$ cat src/rtl/dram_port_arbiter_if.sv
// Request/DRAM command bundle between the requesters, the port arbiter and the DRAM interface.
interface dram_port_arbiter_if #(
    parameter int unsigned ADDR_W = 32,
    parameter int unsigned LEN_W  = 8
);
    logic [2:0]          req_valid;
    logic [3*ADDR_W-1:0] req_addr;
    logic [3*LEN_W-1:0]  req_len;
    logic [2:0]          req_ready;
    logic [2:0]          req_done;
    logic                dram_cmd_valid;
    logic                dram_cmd_ready;
    logic                dram_cmd_we;
    logic [ADDR_W-1:0]   dram_cmd_addr;
    logic                busy;
    logic [1:0]          grant_id;

    modport master (
        output req_valid, req_addr, req_len, dram_cmd_ready,
        input  req_ready, req_done, dram_cmd_valid, dram_cmd_we, dram_cmd_addr, busy, grant_id
    );

    modport slave (
        input  req_valid, req_addr, req_len, dram_cmd_ready,
        output req_ready, req_done, dram_cmd_valid, dram_cmd_we, dram_cmd_addr, busy, grant_id
    );
endinterface

$ cat src/rtl/dram_port_arbiter.sv
// Round-robin arbiter sharing one DRAM command port between tbuf load, wbuf load and
// tbuf writeback; each grant is expanded into a burst of per-beat commands.
module dram_port_arbiter #(
    parameter int unsigned ADDR_W     = 32,
    parameter int unsigned LEN_W      = 8,
    parameter int unsigned BEAT_BYTES = 64
) (
    input logic                clk,
    input logic                rst_n,
    dram_port_arbiter_if.slave bus
);
    typedef enum logic [1:0] {ST_IDLE, ST_BURST, ST_DONE} state_t;

    state_t            r_state, w_state_nxt;
    logic [1:0]        r_rr_ptr, w_rr_ptr_nxt;
    logic [1:0]        r_id, w_id_nxt;
    logic [LEN_W-1:0]  r_len, w_len_nxt;
    logic [LEN_W-1:0]  r_beat, w_beat_nxt;
    logic [2:0]        r_req_ready, w_req_ready_nxt;
    logic [2:0]        r_req_done, w_req_done_nxt;
    logic              r_cmd_valid, w_cmd_valid_nxt;
    logic              r_cmd_we, w_cmd_we_nxt;
    logic [ADDR_W-1:0] r_cmd_addr, w_cmd_addr_nxt;
    logic              r_busy, w_busy_nxt;
    logic [1:0]        r_grant_id, w_grant_id_nxt;

    logic [2:0]        w_rot;
    logic [1:0]        w_off;
    logic [2:0]        w_sum;
    logic [1:0]        w_pick;
    logic              w_found;
    logic [ADDR_W-1:0] w_sel_addr;
    logic [LEN_W-1:0]  w_sel_len;

    function automatic logic [2:0] onehot3(input logic [1:0] id);
        case (id)
            2'd1:    onehot3 = 3'b010;
            2'd2:    onehot3 = 3'b100;
            default: onehot3 = 3'b001;
        endcase
    endfunction

    // Rotate requests so bit 0 is the round-robin head, then map the winner back to its id.
    always_comb begin
        case (r_rr_ptr)
            2'd1:    w_rot = {bus.req_valid[0], bus.req_valid[2], bus.req_valid[1]};
            2'd2:    w_rot = {bus.req_valid[1], bus.req_valid[0], bus.req_valid[2]};
            default: w_rot = bus.req_valid;
        endcase
        w_found = |bus.req_valid;
        w_off   = w_rot[0] ? 2'd0 : (w_rot[1] ? 2'd1 : 2'd2);
        w_sum   = {1'b0, r_rr_ptr} + {1'b0, w_off};
        w_pick  = (w_sum >= 3'd3) ? 2'(w_sum - 3'd3) : w_sum[1:0];
        case (w_pick)
            2'd1: begin
                w_sel_addr = bus.req_addr[ADDR_W +: ADDR_W];
                w_sel_len  = bus.req_len[LEN_W +: LEN_W];
            end
            2'd2: begin
                w_sel_addr = bus.req_addr[2*ADDR_W +: ADDR_W];
                w_sel_len  = bus.req_len[2*LEN_W +: LEN_W];
            end
            default: begin
                w_sel_addr = bus.req_addr[0 +: ADDR_W];
                w_sel_len  = bus.req_len[0 +: LEN_W];
            end
        endcase
    end

    always_comb begin
        w_state_nxt     = r_state;
        w_rr_ptr_nxt    = r_rr_ptr;
        w_id_nxt        = r_id;
        w_len_nxt       = r_len;
        w_beat_nxt      = r_beat;
        w_req_ready_nxt = 3'b000;
        w_req_done_nxt  = 3'b000;
        w_cmd_valid_nxt = r_cmd_valid;
        w_cmd_we_nxt    = r_cmd_we;
        w_cmd_addr_nxt  = r_cmd_addr;
        w_grant_id_nxt  = r_grant_id;
        case (r_state)
            ST_IDLE: begin
                if (w_found) begin
                    w_id_nxt        = w_pick;
                    w_grant_id_nxt  = w_pick;
                    w_req_ready_nxt = onehot3(w_pick);
                    w_rr_ptr_nxt    = (w_pick == 2'd2) ? 2'd0 : w_pick + 2'd1;
                    w_len_nxt       = w_sel_len;
                    w_beat_nxt      = '0;
                    w_cmd_addr_nxt  = w_sel_addr;
                    w_cmd_we_nxt    = (w_pick == 2'd2);
                    if (w_sel_len != '0) begin
                        w_state_nxt     = ST_BURST;
                        w_cmd_valid_nxt = 1'b1;
                    end else begin
                        w_state_nxt = ST_DONE;
                    end
                end
            end
            ST_BURST: begin
                if (r_cmd_valid && bus.dram_cmd_ready) begin
                    if (r_beat == LEN_W'(r_len - LEN_W'(1))) begin
                        w_state_nxt     = ST_DONE;
                        w_cmd_valid_nxt = 1'b0;
                    end else begin
                        w_beat_nxt     = r_beat + LEN_W'(1);
                        w_cmd_addr_nxt = r_cmd_addr + ADDR_W'(BEAT_BYTES);
                    end
                end
            end
            ST_DONE: begin
                w_req_done_nxt = onehot3(r_id);
                w_state_nxt    = ST_IDLE;
            end
            default: w_state_nxt = ST_IDLE;
        endcase
        // The done pulse lands in the cycle after DONE, so busy is stretched to cover it.
        w_busy_nxt = (w_state_nxt != ST_IDLE) || (r_state == ST_DONE);
    end

    always_ff @(posedge clk or negedge rst_n) begin
        if (!rst_n) begin
            r_state     <= ST_IDLE;
            r_rr_ptr    <= 2'd0;
            r_id        <= 2'd0;
            r_len       <= '0;
            r_beat      <= '0;
            r_req_ready <= 3'b000;
            r_req_done  <= 3'b000;
            r_cmd_valid <= 1'b0;
            r_cmd_we    <= 1'b0;
            r_cmd_addr  <= '0;
            r_busy      <= 1'b0;
            r_grant_id  <= 2'd0;
        end else begin
            r_state     <= w_state_nxt;
            r_rr_ptr    <= w_rr_ptr_nxt;
            r_id        <= w_id_nxt;
            r_len       <= w_len_nxt;
            r_beat      <= w_beat_nxt;
            r_req_ready <= w_req_ready_nxt;
            r_req_done  <= w_req_done_nxt;
            r_cmd_valid <= w_cmd_valid_nxt;
            r_cmd_we    <= w_cmd_we_nxt;
            r_cmd_addr  <= w_cmd_addr_nxt;
            r_busy      <= w_busy_nxt;
            r_grant_id  <= w_grant_id_nxt;
        end
    end

    assign bus.req_ready      = r_req_ready;
    assign bus.req_done       = r_req_done;
    assign bus.dram_cmd_valid = r_cmd_valid;
    assign bus.dram_cmd_we    = r_cmd_we;
    assign bus.dram_cmd_addr  = r_cmd_addr;
    assign bus.busy           = r_busy;
    assign bus.grant_id       = r_grant_id;
endmodule

$ cat src/flat_wrapper.sv
// flat-port wrapper written by rule: the top's interface ports become plain ports
module dram_port_arbiter_flat 
#(
    parameter int unsigned ADDR_W     = 32,
    parameter int unsigned LEN_W      = 8,
    parameter int unsigned BEAT_BYTES = 64
)
  (clk, rst_n, bus_req_valid, bus_req_addr, bus_req_len, bus_dram_cmd_ready, bus_req_ready, bus_req_done, bus_dram_cmd_valid, bus_dram_cmd_we, bus_dram_cmd_addr, bus_busy, bus_grant_id);
  dram_port_arbiter_if #(.ADDR_W(ADDR_W), .LEN_W(LEN_W)) bus_i ();
  input logic clk;
  input logic rst_n;
  input wire logic [$bits(bus_i.req_valid)-1:0] bus_req_valid;
  input wire logic [$bits(bus_i.req_addr)-1:0] bus_req_addr;
  input wire logic [$bits(bus_i.req_len)-1:0] bus_req_len;
  input wire logic [$bits(bus_i.dram_cmd_ready)-1:0] bus_dram_cmd_ready;
  output wire logic [$bits(bus_i.req_ready)-1:0] bus_req_ready;
  output wire logic [$bits(bus_i.req_done)-1:0] bus_req_done;
  output wire logic [$bits(bus_i.dram_cmd_valid)-1:0] bus_dram_cmd_valid;
  output wire logic [$bits(bus_i.dram_cmd_we)-1:0] bus_dram_cmd_we;
  output wire logic [$bits(bus_i.dram_cmd_addr)-1:0] bus_dram_cmd_addr;
  output wire logic [$bits(bus_i.busy)-1:0] bus_busy;
  output wire logic [$bits(bus_i.grant_id)-1:0] bus_grant_id;
  assign bus_i.req_valid = bus_req_valid;
  assign bus_i.req_addr = bus_req_addr;
  assign bus_i.req_len = bus_req_len;
  assign bus_i.dram_cmd_ready = bus_dram_cmd_ready;
  assign bus_req_ready = bus_i.req_ready;
  assign bus_req_done = bus_i.req_done;
  assign bus_dram_cmd_valid = bus_i.dram_cmd_valid;
  assign bus_dram_cmd_we = bus_i.dram_cmd_we;
  assign bus_dram_cmd_addr = bus_i.dram_cmd_addr;
  assign bus_busy = bus_i.busy;
  assign bus_grant_id = bus_i.grant_id;
  dram_port_arbiter #(.ADDR_W(ADDR_W), .LEN_W(LEN_W), .BEAT_BYTES(BEAT_BYTES)) u_core (.clk(clk), .rst_n(rst_n), .bus(bus_i));
endmodule
$ cat config.mk
export PLATFORM = ihp-sg13g2
export DESIGN_NAME = dram_port_arbiter_flat
export DESIGN_NICKNAME = d
export VERILOG_FILES = /design/src/rtl/dram_port_arbiter_if.sv /design/src/rtl/dram_port_arbiter.sv /design/src/flat_wrapper.sv
export SDC_FILE = /design/constraint.sdc
export NUM_CORES = 1
export LEC_CHECK = 0
export ABC_AREA = 1
export ABC_CLOCK_PERIOD_IN_PS = 2300
export BUFFER_PORTS_ARGS = -buffer_cell sg13g2_buf_2
export CAP_MARGIN = 10
export CORE_MARGIN = 25
export CORE_UTILIZATION = 51
export CTS_BUF_LIST = sg13g2_buf_4 sg13g2_buf_8 sg13g2_buf_16
export DETAILED_ROUTE_END_ITERATION = 6
export HOLD_SLACK_MARGIN = 0.03
export PLACE_DENSITY = 0.83
export SETUP_SLACK_MARGIN = 0.02
export SYNTH_ARGS = -nofsm -noshare
export SYNTH_HDL_FRONTEND = slang
export SYNTH_SLANG_ARGS = --single-unit
$ cat constraint.sdc
create_clock -name clk -period 2.3 [get_ports clk]
set_input_delay 0.115 -clock clk [delete_from_list [all_inputs] [get_ports clk]]
set_output_delay 0.115 -clock clk [all_outputs]
set_load 0.02 [all_outputs]
==> out/qor.csv <==
stage;metric;value;unit
die;die_h;168;um
cts;clockBufferDepth;2;
final_layout;antenna_cells;0;
global_route;overflow;0;
final_layout;finalInstanceArea;11400;sq um
setup_path;r2r_slack;0.13;ns
die;dieArea;28100;sq um
logic_synthesis;synth_most_common_cell;inv_1;
cts;clk_pin_slew;0.04;ns
detailed_routing;wl_metal3;10300;um
global_route;antenna_found_initial;0;
detailed_routing;via_per_inst;6.53;
global_route;grt_pass1_vias;5198;
setup_path;arrival;2.51;ns
cts;cts_buffers;17;
pwr;p_per_area;561;nW/um^2
cts;htreeDepth;4;
detailed_routing;drt_iter0_drc;634;
setup_path;cp-end-kind;flop;
sta;setup_slack;0.131;ns
setup_path;startpoint_type;flop;
pwr;peakVddDrop;0.0162;V
logic_synthesis;ys_ff_latch;61;
logic_synthesis;ys_types;29;
logic_synthesis;netlist_instances;533;
logic_synthesis;synth_top_area_cell;dfrbpq_1;
setup_path;cp_max_fo;4;
die;die_w;168;um
logic_synthesis;syn_nets;659;
die;start_util;53.1;%
placed_design;gp_congestion;0.594;
die;tapCellCount;0;
final_layout;nFillCells;412;
placed_design;placed_cell_area;8700;sq um
pwr;p_leak;0.246;uW
final_layout;layout.nets;988;
detailed_routing;ant_nets;0;
global_route;grt_pass1_wl;40600;um
detailed_routing;metal4_length;3830;um
job;drv_cap;0;
logic_synthesis;syn-cell-area;7050;sq um
detailed_routing;wl_per_cell;32.2;um
cts;cts_tree;built;
logic_synthesis;syn_avg_cell_area;13.2;sq um
die;fp.coreArea;13300;sq um
die;ios;169;
logic_synthesis;synth_area_leaders;dfrbpq_1, nand2_1, o21ai_1;
die;row_count;30;
sta;relSlewSlack;86.8;%
final_layout;area_growth;61.6;%
sta;finClkSkew;0.00691;ns
detailed_routing;metal2Wirelength;13700;um
logic_synthesis;yosysWarnings;1;
sta;setup_viol;0;
cts;cts.sinks;61;
detailed_routing;drcViolationCount;0;
sta;max_freq;461;MHz
placed_design;place_hpwl;17400;um
pwr;power;6390;uW
cts;clk-insertion-delay-late;0.46;ns
global_route;grt_usage;13.1;%
setup_path;path_class;reg2reg;
logic_synthesis;ys.flop_type;dfrbpq_1;
final_layout;final_layout_size_suffix_gt1_share;25.0;%
worst_hold_path;min_path_type;in2reg;
global_route;grt_max_degree;17;
setup_path;worstPathRequired;2.64;ns
run_status;outcome;finished with violations;
cts;cts-root-buf;buf_4;
placed_design;dpl_worst_slack;0.166;ns
placed_design;portBuffers;168;
logic_synthesis;seq_area_frac_synth;42.4;%
detailed_routing;vias;5637;
logic_synthesis;synth_top_area_share;42.4;%
sta;fin_crit_sh;94.3;%
sta;drv_slew;0;
sta;worst_pin_slew;0.331;ns
detailed_routing;dr.pass1.iters;5;
sta;rsz0062_at_grt;yes;
run_status;violations;fanout limit;
sta;min_period;2.17;ns
detailed_routing;routed_wl;27800;um
sta;finalHoldViolations;0;
logic_synthesis;synthTopCellsByCount;inv_1, nand2_1, dfrbpq_1;
sta;drv_fanout;1;
final_layout;utilization;85.8;%
==> worst max-delay path: stages (launching register included) <==
cell	delay [ns]
dfrbpq_1	0.22
nand2_2	0.10
nor3_2	0.13
nand4_1	0.12
buf_2	0.11
nor3_2	0.10
nand4_1	0.14
buf_2	0.13
nor3_2	0.12
nand4_1	0.21
nor3_2	0.21
nand3_1	0.21
nand2b_2	0.07
nand3_1	0.10
a21oi_2	0.08
==> stage by stage <==
step	setup TNS (ns)	hold WS, ns	std cells
after floorplan	0	0.212	533
after global placement	0	0.286	721
after detailed placement	0	0.293	721
after CTS	0	0.0369	851
after global routing	-0.204	0.0415	863
final	0	0.0525	863
==> area by class of cell <==
cell class / instances / area, sq um / area share, %
Timing Repair Buffer: 339 / 3790 / 33.2
Multi-Input combinational cell: 365 / 3430 / 30.1
Sequential cell: 61 / 2990 / 26.2
Clock buffer: 17 / 740 / 6.50
Inverter: 78 / 430 / 3.78
Clock inverter: 3 / 16.3 / 0.143
==> placed cells by master (no fill, tap or decap), types with 9 or more instances in the layout <==
master,instances
inv_1,78
xnor2_1,10
a22oi_1,31
a21oi_1,39
dlygate4sd3_1,110
a221oi_1,17
buf_1,51
buf_2,177
o21ai_1,55
buf_16,16
a21o_1,9
nor3_1,13
nand2_1,71
nand3_1,29
nor2b_1,10
dfrbpq_1,61
nor2_1,49
==> registers in the layout, summed over array words and instances, names as in the netlist <==
register	flops
u_core.r_rr_ptr	2
u_core.r_id	1
u_core.bus.dram_cmd_valid	1
u_core.bus.req_ready	3
u_core.bus.dram_cmd_addr	32
u_core.bus.busy	1
u_core.bus.req_done	3
u_core.r_state	2
u_core.r_len	8
u_core.r_beat	8
==> power breakdown <==
part | internal, uW | switching [uW]
Clock | 1070 | 399
Combinational | 1100 | 1590
Sequential | 2000 | 237
==> logic make-up (layout without fill, tap and decap cells) <==
| logic type | count (synthesis) | in the layout | synth area share [%] |
|---|---|---|---|
| buffers and inverters | 107 | 437 | 9.32 |
| DFF | 61 | 61 | 42.4 |
| xor gates and xnor gates | 10 | 10 | 2.06 |
| AOI/OAI and AO/OA | 153 | 153 | 22.3 |
| and+or+nand+nor | 201 | 201 | 23.7 |
| muxes | 1 | 1 | 0.257 |
==> per-layer routing <==
metal	share of wire [%]	track usage (%)	vias up
Metal1	-	-	2511
Metal2	49	35.7	2596
Metal3	37	16.8	526
Metal4	14	2.54	4
Metal5	0.072	0	-
==> path summary, 6_finish.rpt <==
check | from | to | cells past startpoint
min reg2reg | u_core.bus.dram_cmd_addr[3] | u_core.bus.dram_cmd_addr[3] | 2
min | bus_req_addr[60] | u_core.bus.dram_cmd_addr[28] | 6
max in group asynchronous | rst_n | u_core.bus.req_ready[0] | 5
min in group asynchronous | rst_n | u_core.bus.dram_cmd_addr[10] | 2
max | u_core.bus.dram_cmd_addr[7] | u_core.bus.dram_cmd_addr[30] | 14
max reg2reg | u_core.bus.dram_cmd_addr[7] | u_core.bus.dram_cmd_addr[30] | 14
==> repair_timing <==
item	4_1_cts	5_1_grt
hold buffers	110	0
resized for setup	0	14
hold endpoints to repair	46	0
setup buffers	0	12
setup endpoints to repair	0	37
(Power assumes the default switching activity.)
